<file path="config.mk">
export PLATFORM = asap7
export DESIGN_NAME = mlp_argmax_scorer
export DESIGN_NICKNAME = d
export VERILOG_FILES = /design/src/rtl/mlp_argmax_scorer.sv
export SDC_FILE = /design/constraint.sdc
export NUM_CORES = 1
export LEC_CHECK = 0
export ABC_AREA = 1
export BUFFER_PORTS_ARGS = -buffer_cell BUFx2_ASAP7_75t_R
export CAP_MARGIN = 30
export CORE_MARGIN = 0.75
export CORE_UTILIZATION = 45
export CORNER = WC
export CTS_BUF_LIST = BUFx8_ASAP7_75t_R
export DETAILED_ROUTE_END_ITERATION = 6
export GPL_TIMING_DRIVEN = 0
export PLACE_DENSITY_LB_ADDON = 0.15
export SETUP_SLACK_MARGIN = 15.0
export SLEW_MARGIN = 20
export SYNTH_ARGS = -nofsm -noshare
export SYNTH_HDL_FRONTEND = slang
export SYNTH_SLANG_ARGS = --single-unit
</file>
<file path="constraint.sdc">
# times in ps, capacitances in fF
create_clock -name clk -period 1190 [get_ports clk]
set_clock_uncertainty 20 [all_clocks]
set_input_delay 59.5 -clock clk [delete_from_list [all_inputs] [get_ports clk]]
set_output_delay 59.5 -clock clk [all_outputs]
set_load 1 [all_outputs]
</file>
<file path="src/rtl/mlp_argmax_scorer.sv">
// Classification back end: snapshots a score vector, scans it one lane per cycle
// for the signed argmax, compares with the label and keeps saturating statistics.
module mlp_argmax_scorer #(
  parameter int N_CLASS = 10,
  parameter int DW      = 16,
  parameter int LBL_W   = 4,
  parameter int CNT_W   = 16
) (
  input  logic                    clk,
  input  logic                    rst,
  input  logic                    start_i,
  input  logic [N_CLASS*DW-1:0]   scores_i,
  input  logic [LBL_W-1:0]        label_i,
  input  logic                    clear_stats_i,
  output logic                    busy_o,
  output logic                    done_o,
  output logic [LBL_W-1:0]        class_o,
  output logic [DW-1:0]           max_o,
  output logic                    match_o,
  output logic [CNT_W-1:0]        img_cnt_o,
  output logic [CNT_W-1:0]        correct_cnt_o
);

  localparam int KW = (N_CLASS > 1) ? $clog2(N_CLASS) : 1;
  localparam logic [KW-1:0] KMAX = KW'(N_CLASS - 1);

  localparam logic [1:0] S_IDLE = 2'd0;
  localparam logic [1:0] S_SCAN = 2'd1;
  localparam logic [1:0] S_DONE = 2'd2;

  logic [1:0]              state_q, state_d;
  logic [N_CLASS*DW-1:0]   snap_q, snap_d;
  logic [LBL_W-1:0]        label_q, label_d;
  logic [LBL_W-1:0]        idx_q, idx_d;
  logic [LBL_W-1:0]        class_q, class_d;
  logic [KW-1:0]           k_q, k_d;
  logic signed [DW-1:0]    max_q, max_d;
  logic signed [DW-1:0]    maxo_q, maxo_d;
  logic                    match_q, match_d;
  logic [CNT_W-1:0]        img_q, img_d;
  logic [CNT_W-1:0]        cor_q, cor_d;

  logic signed [DW-1:0]    lane_k;
  logic signed [DW-1:0]    fin_max;
  logic [LBL_W-1:0]        fin_idx;
  logic                    better;

  always_comb begin
    lane_k  = snap_q[DW*int'(k_q) +: DW];
    better  = lane_k > max_q;
    fin_idx = better ? LBL_W'(k_q) : idx_q;
    fin_max = better ? lane_k : max_q;

    state_d = state_q;
    snap_d  = snap_q;
    label_d = label_q;
    idx_d   = idx_q;
    k_d     = k_q;
    max_d   = max_q;
    class_d = class_q;
    maxo_d  = maxo_q;
    match_d = match_q;
    img_d   = img_q;
    cor_d   = cor_q;

    case (state_q)
      S_IDLE: begin
        if (start_i) begin
          snap_d  = scores_i;
          label_d = label_i;
          max_d   = scores_i[DW-1:0];
          idx_d   = '0;
          k_d     = KW'(1);
          if (N_CLASS == 1) begin
            state_d = S_DONE;
            class_d = '0;
            maxo_d  = scores_i[DW-1:0];
            match_d = (label_i == '0);
          end else begin
            state_d = S_SCAN;
          end
        end
      end
      S_SCAN: begin
        max_d = fin_max;
        idx_d = fin_idx;
        // Results are loaded on the final compare so they are valid while done_o is high.
        if (k_q == KMAX) begin
          state_d = S_DONE;
          class_d = fin_idx;
          maxo_d  = fin_max;
          match_d = (fin_idx == label_q);
        end else begin
          k_d = k_q + 1'b1;
        end
      end
      S_DONE: begin
        state_d = S_IDLE;
      end
      default: begin
        state_d = S_IDLE;
      end
    endcase

    // Statistics update as DONE retires; a clear in that cycle takes precedence.
    if (clear_stats_i) begin
      img_d = '0;
      cor_d = '0;
    end else if (state_q == S_DONE) begin
      if (img_q != '1) img_d = img_q + 1'b1;
      if (match_q && (cor_q != '1)) cor_d = cor_q + 1'b1;
    end
  end

  always_ff @(posedge clk or posedge rst) begin
    if (rst) begin
      state_q <= S_IDLE;
      snap_q  <= '0;
      label_q <= '0;
      idx_q   <= '0;
      k_q     <= '0;
      max_q   <= '0;
      class_q <= '0;
      maxo_q  <= '0;
      match_q <= 1'b0;
      img_q   <= '0;
      cor_q   <= '0;
    end else begin
      state_q <= state_d;
      snap_q  <= snap_d;
      label_q <= label_d;
      idx_q   <= idx_d;
      k_q     <= k_d;
      max_q   <= max_d;
      class_q <= class_d;
      maxo_q  <= maxo_d;
      match_q <= match_d;
      img_q   <= img_d;
      cor_q   <= cor_d;
    end
  end

  assign busy_o        = (state_q != S_IDLE);
  assign done_o        = (state_q == S_DONE);
  assign class_o       = class_q;
  assign max_o         = maxo_q;
  assign match_o       = match_q;
  assign img_cnt_o     = img_q;
  assign correct_cnt_o = cor_q;

endmodule

</file>
# [Yosys cells after proc, flatten, opt, wreduce, memory -nomap -nowiden]
# Cells that the tools add are included.
[word_totals] ff_bits=243 latchBits=0 mem_bits_rw=0 romBits=0 n_memories=0
[classes] add_sub_neg=3 multipliers=0 div=0 n_lt_le_gt_ge=1 n_eq_ne=9 shifts=1 muxes=18 bitwise=0 n_reduce_logical=14
[ops] operator="$shiftx 160x9->16" count=1
[ops] operator="$mux 16" count=8
[ops] operator="$add 16x1->16 const B" count=2
[ops] operator="$ne 16x16->1 const B" count=2
[ops] operator="$pmux 16 s2" count=1
[ops] operator="$gt 16x16->1" count=1
[ops] operator="$mux 4" count=4
[ops] operator="$pmux 4 s2" count=2
[ops] operator="$reduce_and 2->1" count=6
[ops] operator="$reduce_bool 2->1" count=5
[ops] operator="$ne 2x2->1 const B" count=3
[ops] operator="$add 4x1->4 const B" count=1
[ops] operator="$eq 4x4->1" count=1
[ops] operator="$eq 4x4->1 const B" count=1
[ops] operator="$mux 2" count=2
[ops] operator="$pmux 2 s2" count=1
[ops] operator="$reduce_and 3->1" count=1
[ops] operator="$eq 2x1->1 const B" count=1
[ops] operator="$eq 2x2->1 const B" count=1
[ops] operator="$logic_not 2->1" count=1
[ops] operator="$logic_and 1x1->1" count=1

# [Logic depth before layout (Yosys ltp)]
# Gate-level depths: netlist (run 1).
[depth] depth_word=5 depth_mapped=22 mapped_depth_nobuf=19

# [Least setup slack after synthesis (run 1)]
# OpenSTA, ideal clock, no wires.
[synth_timing] path_type="reg2reg" start="register k_q[1]" end="register idx_q[2]" arrival_time_ps=694.3 t_required_ps=1136.7 setup_slack_ps=442.4 path_stages_with_launch=21 n_path_buf=4 period_less_slack_ps=747.6 path_cell_list="DFFASRHQNx1 -> BUFx12f -> NOR2x2 -> INVx5 -> BUFx12f -> NOR2x1 -> NOR3x1 -> OAI21x1 -> NAND2x1 -> NAND2x1 -> NOR2x1 -> NAND2x1 -> NOR2x1 -> AOI21x1 -> OAI21x1 -> BUFx6f -> NOR2x2 -> NOR2x2 -> INVx2 -> AO32x1 -> BUFx2"
[synth_between] elab_chain_cells=4
[synth_rtl] item="from (decl)" line_no="36" rtl="logic [KW-1:0] k_q, k_d;"
[synth_rtl] item="from (signal assigned)" line_no="133" rtl="k_q <= k_d;"
[synth_rtl] item="$shiftx 160x9->16" line_no="49" rtl="lane_k = snap_q[DW*int'(k_q) +: DW];"
[synth_rtl] item="$gt 16x16->1" line_no="50" rtl="better = lane_k > max_q;"
[synth_rtl] item="$mux 4" line_no="51" rtl="fin_idx = better ? LBL_W'(k_q) : idx_q;"
[synth_rtl] item="$pmux 4 s2" line_no="66" rtl="case (state_q)"
[synth_rtl] item="to (signal assigned)" line_no="132" rtl="idx_q <= idx_d;"
[synth_rtl] item="to (decl)" line_no="34" rtl="logic [LBL_W-1:0] idx_q, idx_d;"
# Every way passes these cells.
# A chain may end at the register's enable or synchronous reset.

# [Final worst setup path (run 1)]
[layout_timing] start="register k_q[0]" end="register idx_q[3]"
# Same word-level chain as after synthesis.

==> impl_results.md, run 1 <==
- Commonest cells after routing, fill and taps aside: BUFx2 (765), NOR2x1 (269), DFFASRHQNx1 (243), TIEHIx1 (243), AO21x1 (211)
- WHS: 4.06 ps
- Synth Instances: ~1.4k
- DR DRC count: 0
- CTS tree: done
- Total global routing track utilization: 13.3%
- Multi-input logic area: 94.5 um2
- Top_reg_cell synth: DFFASRHQNx1
- Setup Total Neg Slack: 0 ps
- Die Y: 22.7 um
- Asr flop ratio synth: 100%
- CP Capture Type: flip-flop
- Switching Share: a little over two fifths
- Clock latency at the later pin of the worst-skew pair: 124 ps
- Clock transition at path regs: 23 ps
- Commonest non-fill, non-tap cell in the layout: BUFx2
- WL/cell: 2.19 um
- Initial DRC Count: between 200 and 300
- Hold Violations, Final: 0
- CP arrival: between 900 and 1000 ps
- Die X: around 23 um
- Largest net degree at the start of global routing: 42
- Vias in the first global route: 16.0k
- RSZ-0062 raised after global routing: false
- DP Area: 235 um2
- Max-slew violations: 0
- Final design utilization: 62.4%
- Post-Syn Area per Cell: 0.140 um2
- Clock root buffer: BUFx8
- Cell Rows: 78
- Final ANT Viol Nets: 0
- Synthesis-stage register bit count: between 200 and 250
- Top Ports: 223
- Worst path cell trace: BUFx6f > INVx2 > BUFx3 > BUFx3 > NOR2x1 > OAI21x1 > OAI21x1 > XNOR2x2 > NOR2x1 > NAND2x1 > NOR2x1 > AOI21x1 > OAI21x1 > BUFx6f > AND2x2 > NOR2x1 > AO32x1 > BUFx3
- First-pass GRT wire length: 8600 um
- Cell area after layout: 278 um2
- Power per Cell Area: 4830 nW/um2
- Core Box Area: 446 um2
- Crit path top cell by count: NOR2x1
- Slowest CP cell: DFFASRHQNx1
- Cts bufs inserted: 31
- Share of layout cells above drive strength 1: 39.3%
- Setup WS post-layout: between 300 and 400 ps
- Max Cap Viol: 0
- Clk pwr share: between 10% and 20%
- Die ar.: 514 um2
- Worst min-delay path class: in -> reg
- Outcome: finished, final reports clean
- Port Buf Inserts: 222
- Leakage power: about 2700 nW
- Final WL: 5700 um
- H-tree lvl count: 1
- Post-synthesis sequential area ratio: 45.6%
- Final global-route overflow total: 0
- Diode count: 0
- 1st-pass router iterations: 4
- Filler instances: around 2.3k
- Fin crit share: 72.4%
- Crit-path max cell delay: between 90 and 100 ps
- Pre-CTS setup slack: around 350 ps
- VDD IR max: 3.62 mV
- Slew HR: between 50% and 60%
- Setup crit start kind: flip-flop
- Starting density of the core: 45.3%
- Cell area after synthesis: 202 um2
- Yosys cell types: 38
- DPL Wire Length: 4210 um
- Combinational share of power: 60.5%
- Internal Dissipation: 0.767 mW
- Kind of critical path: reg -> reg
- Worst Path Max Fanout: 10
- Fin crit period: 861 ps
- Via/cell ratio: 6.54
- Critical Path RT: between 1000 and 1500 ps
- Yosys warnings: 1
- Routability congestion estimate: 0.596
- Clock tree sinks: approximately 240
- Psw: between 0.5 and 0.6 mW
- P&R area growth vs syn: 37.9%
- CTS Buffer Depth: 3
- Fmax: 1.16 GHz
- Routed vias: about 17k
- Seq pwr share: a little over a quarter
- Setup Buffers After CTS: 0
- Reg area: 92.1 um2
- Hold_buf cts: between 400 and 500
- Setup Viol. Count Final: 0
- Nets@finish: 2590
- Worst-Margin Slew: 140 ps
flip-flops by register name (all words and copies together), names as in the netlist:
signal         cells
snap_q           160
correct_cnt_o     16
img_cnt_o         16
max_o             16
max_q             16
class_o            4
idx_q              4
k_q                4
label_q            4
state_q            2
match_o            1
layer usage:
layer | vias to the layer above | part of all wire, % | routed length (um) | GRT usage [%]
M6 | 0 | 0 | 0 | 0
M4 | 185 | 9.0 | 514 | 1.83
M1 | 6361 | - | - | -
M7 | - | 0 | 0 | 0
M5 | 0 | 2.9 | 164 | 2.49
M3 | 1118 | 53 | 3030 | 30.2
M2 | 9347 | 35 | 1990 | 30.0
worst paths after layout:
check	end	slack, ps	cells after the start	from
max	idx_q[3]	329	18	k_q[0]
max in group asynchronous	max_q[10]	955	8	rst
max reg2reg	idx_q[3]	329	18	k_q[0]
min in group asynchronous	img_cnt_o[1]	10	5	rst
min	snap_q[29]	4	4	scores_i[29]
min reg2reg	max_o[5]	63	1	max_o[5]
power groups by stage:
stage,sequential (mW),combinational (mW),clock (mW)
2_1_floorplan,0.360,0.619,0
3_3_place_gp,0.372,0.718,0
3_5_place_dp,0.370,0.727,0
4_1_cts,0.368,0.802,0.164
5_1_grt,0.373,0.849,0.171
6_report,0.368,0.814,0.163
cells in the mapped netlist (4+ instances only):
library cell	number	area share (%)
BUFx6f	7	0.51
DFFASRHQNx1	243	46
OR4x1	4	0.20
OA21x2	19	0.96
OAI21x1	90	5.2
BUFx2	64	2.3
BUFx3	15	0.65
NAND2x1	92	4.0
XNOR2x2	8	0.64
NOR3x1	15	1.2
AO32x1	5	0.29
XOR2x2	17	1.4
OR3x1	9	0.39
NOR2x1	269	12
INVx1	151	3.3
AND2x2	33	1.4
AND4x1	4	0.20
AND3x1	22	0.95
NOR2x2	12	0.87
AOI22x1	15	1.1
AOI211x1	6	0.52
OR2x2	15	0.65
AO21x1	211	9.1
AOI21x1	76	4.4
OAI22x1	16	1.2
metrics by stage:
step	total power [mW]	std cells
final	1.35	2601
after global routing	1.39	2601
after CTS	1.33	2547
after detailed placement	1.10	2065
after global placement	1.09	2059
after floorplan	0.979	1681
cell type report:
| type | count | area share [%] |
|---|---|---|
| clock inverter | 15 | 0.283 |
| multi-input combinational | 945 | 33.9 |
| sequential | 243 | 33.1 |
| timing repair buffer | 708 | 19.1 |
| tap | 156 | 1.63 |
| tie | 243 | 3.82 |
| buffer | 92 | 2.92 |
| clock buffer | 41 | 2.58 |
| inverter | 158 | 2.59 |
kinds of logic (layout without fill, tap and decap cells):
| logic type | count (synthesis) | after routing | share of synthesized area [%] |
|---|---|---|---|
| compound gates | 440 | 440 | 22.9 |
| xor+xnor | 27 | 27 | 2.16 |
| buf+inv | 250 | 1014 | 7.56 |
| flops | 243 | 243 | 45.6 |
| other cells | 1 | 243 | 0.0217 |
| simple gates | 478 | 478 | 21.8 |
worst max-delay path: cells and delay by family, from the launching register on:
family | cells | cell delay, ps
XOR/XNOR | 1 | 57
buffers and inverters | 6 | 256
flip-flops | 1 | 93
AND/OR/NAND/NOR | 6 | 171
AO/OA/AOI/OAI | 5 | 219
No activity file was read; power rests on OpenSTA's default activity.
==> inputs of run 2 (changes only) <==
--- a/config.mk
+++ b/config.mk
@@ -5,7 +5,7 @@
 export SDC_FILE = /design/constraint.sdc
 export NUM_CORES = 1
 export LEC_CHECK = 0
-export ABC_AREA = 1
+export ABC_AREA = 0
 export BUFFER_PORTS_ARGS = -buffer_cell BUFx2_ASAP7_75t_R
 export CAP_MARGIN = 30
 export CORE_MARGIN = 0.75
==> constraint.sdc (replaced) <==
# times in ps, capacitances in fF
create_clock -name clk -period 810 [get_ports clk]
set_clock_uncertainty 20 [all_clocks]
set_input_delay 40.5 -clock clk [delete_from_list [all_inputs] [get_ports clk]]
set_output_delay 40.5 -clock clk [all_outputs]
set_load 1 [all_outputs]
==> run 2 against run 1 <==
Compared with the run above: the run now ends with setup timing unresolved; setup slack got worse by 360 ps; sequential power increased by 51%; synthesized cell count decreased by 8.5%; utilization increased by 2.7 points; maximum frequency increased by 1.8%; die area decreased by 3.6%; synthesized area decreased by 3.8%; critical path depth decreased by 4.
==> impl_results.md, run 2 <==
- Setup crit start kind: flip-flop
- CTS Buffer Depth: 3
- Critical R2R Launch: k_q[1]
- Pre-CTS setup slack: -80.8 ps
- Commonest non-fill, non-tap cell in the layout: BUFx2
- Starting density of the core: 45.6%
- Post-Syn Area per Cell: approximately 0.15 um2
- Reg area: a little over 90 um2
- Register-to-register setup slack: -36 ps
- Cell Rows: 76
- 1st-pass router iterations: 4
- Largest net degree at the start of global routing: 45
- Slew HR: 42.4%
- Failing checks: setup timing
- CP arrival: 941 ps
- Port Buf Inserts: 222
- First-pass GRT wire length: 8610 um
- Diode count: 0
- Top-area cell type share of the netlist area: a little under half
- R2r endpoint: max_o[9]
- Final WL: 5760 um
- Die ar.: 496 um2
- Final ANT Viol Nets: 0
- Hold Violations, Final: 0
- CTS tree: done
- Largest area contributor in the netlist: DFFASRHQNx1
- DR DRC count: 0
- M2 Use GR: between 30% and 40%
- Worst hold path depth: 5
- WL/cell: 2.29 um
- Cts bufs inserted: 30
- Most Crowded Layer GR: M2
- Outcome: finished, violations left
- Cell area after synthesis: slightly below 200 um2
- Vias in the first global route: 15.8k
- Largest cells by area after synthesis: DFFASRHQNx1 (47%), NAND2x1 (11%), OA21x2 (9.3%)
- Synthesis-stage register bit count: 243
- Kind of critical path: reg -> reg
- DPL Wire Length: roughly 4100 um
- Fmax: approximately 1.2 GHz
- Total global routing track utilization: 13.6%
- DP Area: about 230 um2
- Die X: 22.3 um
- HP Start: scores_i[77]
- Clock tree sinks: 243
- CP Capture Type: flip-flop
- Most common cell in the netlist: DFFASRHQNx1
- Setup Total Neg Slack: -433 ps
- VDD IR max: 3.03 mV
- Max Cap Viol: 0
- Yosys warnings: 1
- Slowest CP cell: DFFASRHQNx1
- Fin crit share: 104%
- Via/cell ratio: 6.87
- Synth Instances: 1316
- Yosys cell types: 39
- Routing usage on M4: 2.22%
- Setup WS post-layout: -35.7 ps
- Routability congestion estimate: 0.618
- Crit-path max cell delay: 98 ps
- Worst min-delay path class: in -> reg
- Placed cells: 1938
- Core Box Area: between 400 and 500 um2
- Commonest cells after routing, fill and taps aside: BUFx2 (804), DFFASRHQNx1 (243), TIEHIx1 (243)
- Leakage power: ~2800 nW
- Max-slew violations: 0
- Die Y: 22.3 um
- Clock latency at the later pin of the worst-skew pair: 125 ps
- Clock transition at path regs: 23 ps
- Final global-route overflow total: 0
- Worst path cell trace: INVx1 > BUFx2 > OA211x2 > OR3x1 > AO32x1 > XOR2x2 > AO21x1 > AND5x1 > AOI21x1 > BUFx6f > OR4x1 > OA211x2 > AO32x1 > BUFx3
- Worst-Margin Slew: 184 ps
- Routed vias: between 15k and 20k
- Final cell count without fillers: 2519
- Largest reg by FF count: snap_q
- Cell area after layout: 277 um2
- Hold Path Sink: snap_q[77]
- Fin crit period: between 800 and 900 ps
- Filler instances: 2291
- Multi-input logic area: 90.0 um2
- Initial DRC Count: 343
- Setup Viol. Count Final: 30
- Path depth of the worst reg2reg path: 14
- RSZ-0062 raised after global routing: true
- Pwr Total: 2.05 mW
- Share of layout cells above drive strength 1: ~54%
- Critical Path RT: ~900 ps
- Power per Cell Area: ~7400 nW/um2
- Top_reg_cell synth: DFFASRHQNx1
- Top cells by count, synth: DFFASRHQNx1 (243), NAND2x1 (235), OA21x2 (177), INVx1 (102), AND2x2 (86)
- Clock root buffer: BUFx8
- Asr flop ratio synth: between 90% and 100%
- Number of flip-flops in the largest register: 160
- Post-synthesis sequential area ratio: between 40% and 50%
- GR Util M3: 29.0%
- P&R area growth vs syn: 42.8%
- H-tree lvl count: 1
- Top Ports: 223
- Worst Path Max Fanout: 10
- Nets@finish: 2513
[run 2: cell count changes after synthesis, moves of 27 or more]
cell	change
NOR2x1	-265
INVx1	-49
OA211x2	+34
AND2x2	+53
OAI21x1	-59
OR3x1	+27
AOI21x1	-68
OA21x2	+158
AO21x1	-147
NAND2x1	+143
[run 2: layer usage]
layer | routed length (um) | share of wire [%]
M2 | 2030 | 35
M3 | 2940 | 51
M4 | 612 | 11
M5 | 169 | 2.9
M6 | 2 | 0.035
M7 | 0 | 0
[run 2: worst max path at each step]
stage | from | endpoint | slack, ps | depth (start not counted)
floorplan | k_q[0] | match_o | 14 | 13
global placement | k_q[0] | match_o | -78 | 14
detailed placement | k_q[0] | match_o | -81 | 14
CTS | k_q[0] | max_o[9] | -27 | 16
global route | k_q[0] | max_o[9] | -41 | 16
finish | k_q[1] | max_o[9] | -36 | 14
[run 2: cell families (layout without fill, tap and decap cells)]
kind of cell / count (synthesis) / count (layout) / synth area share (%)
AOI/OAI and AO/OA: 412 / 412 / 24.5
DFF: 243 / 243 / 47.4
buffers and inverters: 209 / 1018 / 6.59
adders and majority gates: 4 / 4 / 0.270
xor gates and xnor gates: 22 / 22 / 1.82
other: 1 / 243 / 0.0225
and+or+nand+nor: 425 / 425 / 19.4
[run 2: stage by stage]
stage	util [%]	hold slack [ps]
after floorplan	-	11.2
after global placement	53.0	52.5
after detailed placement	53.5	52.0
after CTS	63.1	-69.6
after global routing	65.1	0.706
final	65.1	7.25
[run 2: critical path, delay by kind of cell (launching register included)]
kind	cells	cell delay, ps
compound gates	6	315
xor+xnor	1	57
buf+inv	4	168
flops	1	98
simple gates	3	175
[run 2: final cells by class]
type,count,area share (%)
flip-flops and latches,243,33.2
well taps,152,1.60
clock buffers,40,2.52
multi-input cells,863,32.5
clock inverters,14,0.242
repair buffers,763,21.0
tie cells,243,3.83
plain buffers,98,3.43
inverters,103,1.67
[run 2: timing repair]
item,CTS,global route
hold buffers,405,97
setup endpoints to repair,39,39
cloned,3,3
pin swaps,13,46
setup buffers,16,11
hold endpoints to repair,342,46
gates resized for setup,53,26
[run 2: power by group]
| part | switching, mW | leakage, nW | internal, mW |
|---|---|---|---|
| clock | 0.102 | 138 | 0.133 |
| combinational | 0.550 | 2080 | 0.714 |
| sequential | 0.101 | 615 | 0.453 |
| total | 0.753 | 2840 | 1.30 |
